<file path="src/rtl/alu_operand_entry_if.sv">
// ALU command bus between the operand entry front end (writer) and the
// `operations` ALU (reader). The writer owns every signal on the bus.
interface alu_operand_entry_if;

  localparam int unsigned OPND_W = 6;
  localparam int unsigned OP_W   = 3;

  logic [OPND_W-1:0] A;          // operand A
  logic [OPND_W-1:0] B;          // operand B
  logic [OP_W-1:0]   control;    // op code
  logic              cmd_valid;  // one-cycle commit strobe, aligned with a new control

  // Writer side: operand entry block
  modport master (
    output A,
    output B,
    output control,
    output cmd_valid
  );

  // Reader side: ALU
  modport slave (
    input A,
    input B,
    input control,
    input cmd_valid
  );

endinterface : alu_operand_entry_if

</file>
<file path="src/rtl/alu_operand_entry.sv">
// Switch/push-button command entry for the `operations` ALU.
// The user keys operand A, operand B and the op code in turn; every debounced
// button press advances one field, and committing the op code pulses cmd_valid.
// Optional feature macro: SIGN_MAG_ENTRY_EN -- when defined the operand
// switches are read as sign/magnitude (sw[5] sign, sw[4:0] magnitude) and
// converted to two's complement; otherwise sw is taken as raw two's complement.
module alu_operand_entry #(
  parameter int unsigned DEBOUNCE_CYCLES = 16,  // stable samples to accept a level change, >= 2
  parameter int unsigned CNT_WIDTH       = 8    // issued-command counter width
) (
  input  logic                 clock,
  input  logic                 reset,      // asynchronous, active-low
  input  logic [5:0]           sw,
  input  logic [2:0]           op_sw,
  input  logic                 btn,        // raw, bouncing, active-high
  alu_operand_entry_if.master  alu,
  output logic [1:0]           stage,
  output logic [CNT_WIDTH-1:0] cmd_count
);

  localparam int unsigned OPND_W   = 6;
  localparam int unsigned OP_W     = 3;
  localparam int unsigned DEB_W    = (DEBOUNCE_CYCLES > 2) ? $clog2(DEBOUNCE_CYCLES) : 1;
  localparam logic [DEB_W-1:0] DEB_LAST = DEB_W'(DEBOUNCE_CYCLES - 1);

  typedef enum logic [1:0] {
    S_A    = 2'd0,
    S_B    = 2'd1,
    S_OP   = 2'd2,
    S_SHOW = 2'd3
  } state_e;

  // ---------------------------------------------------------------------------
  // Button path: synchronizer, debounce and press detection
  // ---------------------------------------------------------------------------
  logic             sync1_q;
  logic             sync2_q;
  logic             stable_q;
  logic             stable_d;
  logic [DEB_W-1:0] deb_cnt_q;
  logic [DEB_W-1:0] deb_cnt_d;
  logic             press_c;

  // Two-flop synchronizer for the asynchronous button
  always_ff @(posedge clock or negedge reset) begin
    if (!reset) begin
      sync1_q <= 1'b0;
      sync2_q <= 1'b0;
    end else begin
      sync1_q <= btn;
      sync2_q <= sync1_q;
    end
  end

  // Debounce: accept a new level only after it persists; the press event is
  // the cycle in which the stable level is about to rise, so the FSM commits
  // on the same edge that stable goes high and holding the button cannot retrigger.
  always_comb begin
    stable_d  = stable_q;
    deb_cnt_d = '0;
    press_c   = 1'b0;
    if (sync2_q != stable_q) begin
      if (deb_cnt_q == DEB_LAST) begin
        stable_d = sync2_q;
        press_c  = sync2_q;
      end else begin
        deb_cnt_d = deb_cnt_q + DEB_W'(1);
      end
    end
  end

  // Debounce state registers
  always_ff @(posedge clock or negedge reset) begin
    if (!reset) begin
      stable_q  <= 1'b0;
      deb_cnt_q <= '0;
    end else begin
      stable_q  <= stable_d;
      deb_cnt_q <= deb_cnt_d;
    end
  end

  // ---------------------------------------------------------------------------
  // Operand conversion from the switch encoding to two's complement
  // ---------------------------------------------------------------------------
  function automatic logic [OPND_W-1:0] to_operand(input logic [OPND_W-1:0] s);
`ifdef SIGN_MAG_ENTRY_EN
    logic [OPND_W-1:0] mag;
    mag = {1'b0, s[OPND_W-2:0]};
    // Negating a zero magnitude wraps back to zero, so -0 reads as 0.
    return s[OPND_W-1] ? (~mag + OPND_W'(1)) : mag;
`else
    return s;
`endif
  endfunction

  // ---------------------------------------------------------------------------
  // Entry FSM with registered bus outputs
  // ---------------------------------------------------------------------------
  state_e                state_q;
  logic [OPND_W-1:0]     a_q;
  logic [OPND_W-1:0]     b_q;
  logic [OP_W-1:0]       ctl_q;
  logic                  cmd_valid_q;
  logic [CNT_WIDTH-1:0]  cmd_count_q;

  // Advance one field per press; fields hold until their own commit edge
  always_ff @(posedge clock or negedge reset) begin
    if (!reset) begin
      state_q     <= S_A;
      a_q         <= '0;
      b_q         <= '0;
      ctl_q       <= '0;
      cmd_valid_q <= 1'b0;
      cmd_count_q <= '0;
    end else begin
      cmd_valid_q <= 1'b0;
      if (press_c) begin
        unique case (state_q)
          S_A: begin
            a_q     <= to_operand(sw);
            state_q <= S_B;
          end
          S_B: begin
            b_q     <= to_operand(sw);
            state_q <= S_OP;
          end
          S_OP: begin
            ctl_q       <= op_sw;
            cmd_valid_q <= 1'b1;
            cmd_count_q <= cmd_count_q + CNT_WIDTH'(1);
            state_q     <= S_SHOW;
          end
          S_SHOW: begin
            state_q <= S_A;
          end
          default: begin
            state_q <= S_A;
          end
        endcase
      end
    end
  end

  // Output mapping
  assign alu.A         = a_q;
  assign alu.B         = b_q;
  assign alu.control   = ctl_q;
  assign alu.cmd_valid = cmd_valid_q;
  assign stage         = state_q;
  assign cmd_count     = cmd_count_q;

endmodule : alu_operand_entry

</file>
<file path="src/flat_wrapper.sv">
// flat-port wrapper written by rule: the top's interface ports become plain ports
module alu_operand_entry_flat 
#(
  parameter int unsigned DEBOUNCE_CYCLES = 16,                                                  
  parameter int unsigned CNT_WIDTH       = 8                                   
)
  (clock, reset, sw, op_sw, btn, stage, cmd_count, alu_A, alu_B, alu_control, alu_cmd_valid);
  alu_operand_entry_if alu_i ();
  input  logic clock;
  input  logic reset;
  input  logic [5:0] sw;
  input  logic [2:0] op_sw;
  input  logic btn;
  output logic [1:0] stage;
  output logic [CNT_WIDTH-1:0] cmd_count;
  output wire logic [$bits(alu_i.A)-1:0] alu_A;
  output wire logic [$bits(alu_i.B)-1:0] alu_B;
  output wire logic [$bits(alu_i.control)-1:0] alu_control;
  output wire logic [$bits(alu_i.cmd_valid)-1:0] alu_cmd_valid;
  assign alu_A = alu_i.A;
  assign alu_B = alu_i.B;
  assign alu_control = alu_i.control;
  assign alu_cmd_valid = alu_i.cmd_valid;
  alu_operand_entry #(.DEBOUNCE_CYCLES(DEBOUNCE_CYCLES), .CNT_WIDTH(CNT_WIDTH)) u_core (.clock(clock), .reset(reset), .sw(sw), .op_sw(op_sw), .btn(btn), .alu(alu_i), .stage(stage), .cmd_count(cmd_count));
endmodule
</file>
<file path="config.mk">
export PLATFORM = ihp-sg13g2
export DESIGN_NAME = alu_operand_entry_flat
export DESIGN_NICKNAME = d
export VERILOG_FILES = /design/src/rtl/alu_operand_entry_if.sv /design/src/rtl/alu_operand_entry.sv /design/src/flat_wrapper.sv
export SDC_FILE = /design/constraint.sdc
export NUM_CORES = 1
export LEC_CHECK = 0
export BUFFER_PORTS_ARGS = -buffer_cell sg13g2_buf_2
export CAP_MARGIN = 25
export CORE_MARGIN = 20
export CORE_UTILIZATION = 51
export CTS_CLUSTER_SIZE = 7
export DETAILED_ROUTE_END_ITERATION = 10
export PLACE_DENSITY = 0.8
export SLEW_MARGIN = 15
export SYNTH_ARGS = -nofsm -noshare
export SYNTH_HDL_FRONTEND = slang
export SYNTH_SLANG_ARGS = --single-unit
</file>
<file path="constraint.sdc">
create_clock -name clock -period 1.49 [get_ports clock]
set_input_delay 0.298 -clock clock [delete_from_list [all_inputs] [get_ports clock]]
set_output_delay 0.298 -clock clock [all_outputs]
set_load 0.05 [all_outputs]
</file>
==> results of run 1 <==
## flip-flops by register name, indices dropped and copies added, names as in the netlist
signal	count
u_core.cmd_count	8
u_core.alu.A	6
u_core.alu.B	6
u_core.deb_cnt_q	4
u_core.alu.control	3
u_core.stage	2
u_core.alu.cmd_valid	1
u_core.stable_q	1
u_core.sync1_q	1
u_core.sync2_q	1
## cell type report
cell class,instances,area (sq um)
clock buffer,9,81.6
inverter,3,16.3
fill,200,1460
multi-input combinational,54,724
sequential,33,1620
clock inverter,7,38.1
timing repair buffer,47,408
## logic make-up (layout without fill, tap and decap cells)
kind of cell	Yosys count	after routing
flops	33	33
simple gates	24	24
mux	16	16
xor+xnor	13	13
buf+inv	3	66
compound gates	1	1
## power by group through the flow
stage | clock (mW) | sequential [mW] | combinational (mW)
6_report | 0.330 | 1.21 | 0.0573
5_1_grt | 0.371 | 1.21 | 0.0625
4_1_cts | 0.338 | 1.21 | 0.0582
3_5_place_dp | 0 | 1.23 | 0.0576
3_3_place_gp | 0 | 1.23 | 0.0570
2_1_floorplan | 0 | 1.24 | 0.0108
## worst paths after layout
kind / start / to / slack [ps] / cells after the start
min in group asynchronous: reset / u_core.alu.A[2] / 290 / 1
worst min register to register: u_core.sync1_q / u_core.sync2_q / 200 / 0
worst min-delay path: btn / u_core.sync1_q / 150 / 1
max in group asynchronous: reset / u_core.alu.A[1] / 930 / 2
worst max-delay path: u_core.deb_cnt_q[0] / u_core.alu.B[2] / 290 / 5
worst max register to register: u_core.deb_cnt_q[0] / u_core.alu.B[2] / 290 / 5
## metrics by stage
stage          util [%]  setup WS [ps]  instance area [sq um]
3_3_place_gp       63.6            361                   2770
6_report           66.3            288                   2880
5_1_grt            66.3            170                   2880
4_1_cts            66.3            288                   2880
3_5_place_dp       63.6            289                   2770
2_1_floorplan         -            251                   2360
## placed cells by master, fill, tap and decap left out, types with 3 or more instances in the layout
cell type,instances
buf_1,10
xnor2_1,10
nand2_1,4
nand4_1,3
dfrbpq_1,33
mux2_1,12
inv_1,10
mux2_2,4
nand3_1,5
buf_2,46
nor2_1,5
xor2_1,3
## metal layers
metal,wire length (um),part of all wire [%],up-vias
Metal5,0,0,-
Metal3,1860,49,4
Metal4,13,0.34,0
Metal1,-,-,454
Metal2,1960,51,365
==> flow_summary.yaml, run 1 <==
clock_network:
  cts_setup_buffers: 0
  clkTransAtPathRegs_ps: 50
  clock-sinks: 33
  cts_buffers: 9
  cts_resized: 0
  cts_tree: "done"
  cts.htree.levels: 3
  clkLatencyLatePin_ps: 240
  cts_root_buffer: "buf_2"
  ctsHoldBuffers: 0
  clockBufferDepth: 2
floorplanning:
  taps: 0
  die_area_sq_um: 11700
  num_rows: 17
  start_util_pct: 54.2
  die_w_um: 108
  io_pins: 38
  die-height_um: 108
  core-area_sq_um: 4350
logic_synthesis:
  ys_ff_latch: 33
  ys_warn_count: 1
  synthXorXnorAreaFrac_pct: 8.01
  yosysTopAreaCell: "dfrbpq_1"
  synth_area_per_cell_sq_um: 26.2
  synth_most_common_cell: "dfrbpq_1"
  syn_inst: 90
  ys_seq_area_share_pct: 68.6
  synth_area_leaders: "dfrbpq_1, mux2_1, xnor2_1"
  synth_comb_area_leader: "multiplexers"
  synth_nets: 102
  synth.cell_area_sq_um: 2360
  synth_compound_area_share_pct: 0.385
  synth_common_cells: "dfrbpq_1, mux2_1, xnor2_1, nand3_1, nor2_1"
  synth.top_cell.area_share_pct: 68.6
  synth_simple_gate_area_share_pct: 9.70
  synth_ff_type: "dfrbpq_1"
  yosysUniqueCellTypes: 17
  synthMuxAreaShare_pct: 12.6
setup_path:
  path_delay_family: "simple AND/OR/NAND/NOR gates"
  cp_max_fo: 6
  arrival_ps: 1320
  cp_num_buf_inv: 1
  path_class: "flop to flop"
  cp_cell_sequence: "nand4_1, buf_1, or3_2, nor2_2, mux2_1"
  crit_slowest_cell: "dfrbpq_1"
  worstSetupStartpointType: "flop"
  max_stage_delay_ps: 230
  crit_required_ps: 1610
  worst_setup_path_end_kind: "flop"
layout:
  finalNetCount: 160
  drive_gt1_share_pct: 35.3
  syn2layout_area_growth_pct: 22.4
  num_antenna_cells: 0
  stdcell_count: 153
routing:
  vias_per_cell: 5.38
  drt_wl_total_um: 3830
  first_pass_iters: 2
  num_vias: 823
  dr.first_iter.drc_count: 25
  wire_per_inst_um: 25.1
  ant_nets: 0
  drc: 0
sta:
  layout_min_cycle_time_ps: 1200
  final_hold_viol_count: 0
  worstMarginPinSlew_ps: 328
  skew_ps: 11.0
  slew_headroom_pct: 86.9
  finalSetupTns_ps: 0
  drv_fanout: 0
  whs_ps: 146
  post-route-period-util_pct: 80.7
  drv_slew: 0
  fmax_mhz: 832
  setup_viol: 0
  rsz0062_at_grt: "no"
grt:
  grt-ovfl-total: 0
  grt_busiest_layer: "Metal2"
  grtUsagemetal2_pct: 11.6
  grt_pass1_wl_um: 5860
  grt_max_degree: 9
  grtUsagemetal3_pct: 8.48
  grt_pass1_vias: 947
  grt_antenna_before_repair: 0
  use_metal4_pct: 0
  grt.total_usage_pct: 4.93
run:
  cap_violations: 0
placement:
  gp_congestion: 0.518
  hpwl_um: 3090
  dpl.cell_count: 137
  portBuffers: 37
pwr:
  power_mw: 1.60
  p_sw_mw: 0.241
  p_leak_nw: 110
  ir_worst_vdd_v: 0.00404
  intPower_mw: 1.36
  p_comb_share_pct: 3.6
  powerDensity_nw_per_um2: 553
  seq_power_share_pct: 75.7
  pwr-share-clk_pct: 20.7
  swShare_pct: 15.1
hold_path:
  hold_path_class: "input port to flop"
run_status:
  status: "finished, final reports clean"
No activity file was read; power rests on OpenSTA's default activity.
==> run 2: changes to the inputs <==
ABC_AREA = 1   (was unset)
CORE_UTILIZATION = 47   (was 51)
PLACE_DENSITY = 0.77   (was 0.8)
clock period = 0.95 ns   (was 1.49 ns; I/O delays follow)
==> run 2 against run 1 <==
The run now ends with negative setup slack unresolved. Setup slack worse by 310 ps. Sequential share of layout area is 5.0 points lower. Wire length is 15% higher. Via count is 34% higher. Synthesized area is 4.8% higher. Critical path type unchanged. Cell count is 37% higher. Clock power is 110% higher. Clock skew is 4.8 ps lower. Worst hold slack worse by 84 ps. Largest power group unchanged.
==> flow_summary.yaml, run 2 <==
grt:
  grt_antenna_before_repair: 0
  grt_pass1_vias: 1124
  grt_max_degree: 9
  grt.total_usage_pct: 5.22
  grt-ovfl-total: 0
  grt_pass1_wl_um: 6970
placement:
  hpwl_um: 3380
  dp_slack_ps: -55.8
  portBuffers: 37
  gp_congestion: 0.546
setup_path:
  worstSetupStartpointType: "flop"
  arrival_ps: 1060
  worst_setup_path_end_kind: "flop"
  crit_required_ps: 1030
  ff2ff_path_depth: 7
  cp_max_fo: 3
  path_class: "flop to flop"
  reg2reg_slack_ps: -30
  worstReg2RegStart: "u_core.deb_cnt_q[1]"
  r2r_end: "u_core.alu.A[3]"
routing:
  ant_nets: 0
  drt_wl_total_um: 4420
  wire_per_inst_um: 21.0
  wl_metal4_um: 70
  dr.first_iter.drc_count: 34
  routed.top_layer: "Metal4"
  vias_per_cell: 5.24
  num_vias: 1101
  first_pass_iters: 4
  wl_metal2_um: 2180
  wl_metal3_um: 2160
  drc: 0
sta:
  fin_ws_ps: -26.5
  drv_slew: 0
  whs_ps: 61.7
  fmax_mhz: 1020
  finalSetupTns_ps: -145
  slew_headroom_pct: 93.5
  worstMarginPinSlew_ps: 162
  rsz0062_at_grt: "yes"
  final_hold_viol_count: 0
  skew_ps: 6.19
  post-route-period-util_pct: 103
  setup_viol: 10
  layout_min_cycle_time_ps: 976
  drv_fanout: 0
floorplanning:
  io_pins: 38
  die_w_um: 112
  die_area_sq_um: 12700
  start_util_pct: 50.4
  die-height_um: 112
  core-area_sq_um: 4900
  num_rows: 18
  taps: 0
pwr:
  power_mw: 2.57
  ir_worst_vdd_v: 0.00504
  powerDensity_nw_per_um2: 809
  p_leak_nw: 125
logic_synthesis:
  ys_warn_count: 1
  ys_seq_area_share_pct: 65.5
  synth_nets: 146
  ys_ff_latch: 33
  synth_area_leaders: "dfrbpq_1, nand2_1, o21ai_1"
  synth.cell_area_sq_um: 2470
  synth_ff_type: "dfrbpq_1"
  synth_common_cells: "dfrbpq_1, nand2_1, inv_1, o21ai_1, nor2_1"
  synth_area_per_cell_sq_um: 18.4
  synth.top_cell.area_share_pct: 65.5
  yosysTopAreaCell: "dfrbpq_1"
  syn_inst: 134
  yosysUniqueCellTypes: 18
  synth_most_common_cell: "dfrbpq_1"
layout:
  final_common_cell: "buf_2"
  syn2layout_area_growth_pct: 28.9
  final_core_util_pct: 65.0
  drive_gt1_share_pct: 33.8
  num_antenna_cells: 0
  finalNetCount: 217
  largest_register_ff_count: 8
  most-common-layout-cells: "buf_2, dfrbpq_1, inv_1"
hold_path:
  min_path_cells: 1
  hp-start: "btn"
  hold_end: "u_core.sync1_q"
  hold_path_class: "input port to flop"
run_status:
  violations: "negative setup slack"
  status: "finished with violations"
clock_network:
  cts_buffers: 9
  clkTransAtPathRegs_ps: 40
  clockBufferDepth: 2
  cts.htree.levels: 3
  cts_root_buffer: "buf_4"
  clkLatencyLatePin_ps: 220
  clock-sinks: 33
  cts_tree: "done"
  ctsHoldBuffers: 0
run:
  cap_violations: 0
run 2: changes by cell type in the layout (fill, tap and decap cells not counted), moves of 7 or more:
| cell | previous run | this run |
|---|---|---|
| buf_1 | 10 | 17 |
| buf_4 | 0 | 11 |
| inv_1 | 10 | 26 |
| mux2_1 | 12 | 0 |
| nand2_1 | 4 | 24 |
| o21ai_1 | 1 | 16 |
| xnor2_1 | 10 | 3 |
run 2: cells by family after synthesis:
group / synth area share [%]
xor+xnor: 2.94
buf+inv: 6.32
simple gates: 17.9
flops: 65.5
compound gates: 7.42
run 2: power breakdown:
| group | total, mW | internal [mW] | switching [mW] |
|---|---|---|---|
| clock | 0.707 | 0.369 | 0.339 |
| combinational | 0.0659 | 0.0289 | 0.0370 |
| sequential | 1.80 | 1.80 | 0.00388 |
| total | 2.57 | 2.19 | 0.379 |
run 2: what timing repair did:
item                       4_1_cts  5_1_grt
setup endpoints to repair       18       25
setup buffers                    5        1
pin swaps                        2        3
resized for setup                4        4
run 2: critical path, cell delays in order, from the launching register on:
cell and delay (ps):
dfrbpq_1 190, nand2_2 70, nor2_2 70, nand2_2 60, nor2b_2 80, nand3b_1 150
buf_2 130, o21ai_1 100
run 2: area by class of cell:
type	instances	area, sq um
Clock buffer	9	131
Timing Repair Buffer	63	566
Sequential cell	33	1630
Multi-Input combinational cell	79	719
Clock inverter	7	38.1
Inverter	19	103
Fill cell	255	1720
run 2: worst max-delay path by stage:
stage          slack [ps]  cells after the start                   to           startpoint
6_report              -30                      7      u_core.alu.A[3]  u_core.deb_cnt_q[1]
5_1_grt              -130                      7      u_core.alu.A[4]  u_core.deb_cnt_q[1]
4_1_cts               -30                      7      u_core.alu.A[1]  u_core.deb_cnt_q[1]
3_5_place_dp          -60                      7      u_core.alu.A[4]  u_core.deb_cnt_q[1]
3_3_place_gp          -20                      7      u_core.alu.A[4]  u_core.deb_cnt_q[1]
2_1_floorplan          30                      6  u_core.cmd_count[0]  u_core.deb_cnt_q[0]
run 2: metal layers:
layer | GRT usage [%] | vias to the layer above
Metal5 | 0 | -
Metal2 | 12.9 | 489
Metal3 | 8.54 | 17
Metal4 | 0 | 0
Metal1 | - | 595
run 2: through the flow:
stage,cell area [sq um],instances
after floorplan,2490,134
after global placement,2950,189
after detailed placement,2950,189
after CTS,3170,210
after global routing,3180,210
final,3180,210
==> run 3: changes to the inputs <==
SETUP_SLACK_MARGIN = 0.2   (was unset)
==> run 3 against run 2 <==
The flow still finishes with violations (negative setup slack). Register-to-register slack got worse by 60 ps. Die area unchanged. Clock power about the same. First-iteration DRC count increased by 68%. Combinational power increased by 8.6%. Cell count increased by 0.95%. Sequential share of layout area decreased by 6.4 points. Critical path type unchanged. Highest routed layer unchanged.
==> flow_summary.yaml, run 3 (same netlist as run 2, synthesis figures left out) <==
layout:
  final_area_sq_um: 3720
  largest_register_ff_count: 8
  final_common_cell: "buf_8"
  drive_gt1_share_pct: 53.8
  fill_cells: 194
  stdcell_count: 212
  syn2layout_area_growth_pct: 50.5
  num_antenna_cells: 0
  finalNetCount: 219
  most-common-layout-cells: "buf_8, inv_1, dfrbpq_2"
sta:
  whs_ps: 55.4
  slew_headroom_pct: 90.8
  fmax_mhz: 969
  drv_fanout: 0
  layout_min_cycle_time_ps: 1030
  final_hold_viol_count: 0
  skew_ps: 4.94
  fin_ws_ps: -81.6
  drv_slew: 0
  post-route-period-util_pct: 109
  worstMarginPinSlew_ps: 230
  setup_viol: 21
  finalSetupTns_ps: -909
  rsz0062_at_grt: "yes"
routing:
  wl_metal4_um: 43
  num_vias: 1129
  drc: 0
  dr.first_iter.drc_count: 57
  wire_per_inst_um: 23.6
  wl_metal2_um: 2690
  drt_wl_total_um: 5000
  wl_metal3_um: 2260
  first_pass_iters: 4
  ant_nets: 0
  vias_per_cell: 5.33
run_status:
  status: "finished with violations"
  violations: "negative setup slack"
placement:
  gp_congestion: 0.529
  hpwl_um: 3510
  place_area_sq_um: 2970
  dpl.cell_count: 184
  portBuffers: 37
clock_network:
  cts_tree: "done"
  cts_root_buffer: "buf_4"
  ctsHoldBuffers: 0
  cts.htree.levels: 3
  cts_buffers: 9
  clkTransAtPathRegs_ps: 40
  clockBufferDepth: 2
  clkLatencyLatePin_ps: 220
  clock-sinks: 33
floorplanning:
  die_w_um: 112
  die_area_sq_um: 12700
  taps: 0
  die-height_um: 112
  core-area_sq_um: 4900
  start_util_pct: 50.4
  io_pins: 38
  num_rows: 18
pwr:
  p_comb_share_pct: 2.8
  seq_power_share_pct: 69.8
  powerDensity_nw_per_um2: 697
  p_sw_mw: 0.387
  ir_worst_vdd_v: 0.00487
  p_leak_nw: 112
  pwr-share-clk_pct: 27.4
  swShare_pct: 14.9
  intPower_mw: 2.20
setup_path:
  cp_max_fo: 6
  path_class: "flop to flop"
  crit_required_ps: 1030
  worstSetupStartpointType: "flop"
  worst_setup_path_end_kind: "flop"
  arrival_ps: 1110
grt:
  grt_pass1_vias: 1142
  grt.total_usage_pct: 5.68
  grt_antenna_before_repair: 0
  grt_max_degree: 9
  grt_pass1_wl_um: 7560
  grt-ovfl-total: 0
run:
  cap_violations: 0
hold_path:
  hold_path_class: "input port to flop"
-- run 3: changes by cell type in the layout (fill, tap and decap cells not counted), sizes merged --
cell  delta
buf      +2
-- run 3: timing repair --
| item | CTS | global route |
|---|---|---|
| gates cloned | 0 | 0 |
| resized for setup | 53 | 39 |
| pin swaps | 9 | 6 |
| setup endpoints to repair | 48 | 50 |
| setup buffers | 9 | 3 |
-- run 3: worst paths after layout --
path,startpoint,to,slack (ps),cells after the start
hold reg to reg,u_core.sync1_q,u_core.sync2_q,200,0
hold / removal,btn,u_core.sync1_q,60,1
min in group asynchronous,reset,u_core.alu.B[4],230,1
setup / recovery,u_core.deb_cnt_q[1],u_core.alu.B[1],-80,7
max in group asynchronous,reset,u_core.alu.B[2],420,2
setup reg to reg,u_core.deb_cnt_q[1],u_core.alu.B[1],-80,7
-- run 3: power by group through the flow --
stage	clock, mW	sequential [mW]	combinational (mW)
6_report	0.709	1.81	0.0716
3_5_place_dp	0	1.82	0.0624
3_3_place_gp	0	1.82	0.0596
2_1_floorplan	0	1.82	0.0160
5_1_grt	0.783	1.81	0.0783
4_1_cts	0.720	1.80	0.0669
-- run 3: layer usage --
layer   share of wire [%]  GRT usage, %
Metal5                  0             0
Metal4               0.86             0
Metal3                 45          8.74
Metal2                 54          14.8
-- run 3: per-stage QoR --
step / total power [mW] / util (%) / setup slack, ps
floorplan: 1.84 / - / 37.5
global placement: 1.88 / 60.6 / -4.14
detailed placement: 1.88 / 60.6 / -67.1
CTS: 2.59 / 71.1 / -41.0
global route: 2.67 / 75.9 / -143
finish: 2.59 / 75.9 / -81.6
-- run 3: layout make-up --
cell class | count | area, sq um | share of cell area (%)
clock buffer | 9 | 131 | 3.52
clock inverter | 7 | 38.1 | 1.03
inverter | 19 | 107 | 2.88
multi-input combinational | 79 | 802 | 21.6
sequential | 33 | 1660 | 44.7
timing repair buffer | 65 | 978 | 26.3
-- run 3: critical path, cell delays in order (launching register included) --
cell	delay, ps
dfrbpq_2	190
nand2_2	70
nor2_2	90
nand2_2	60
nor2b_2	70
nand3_1	140
buf_2	140
o21ai_1	110
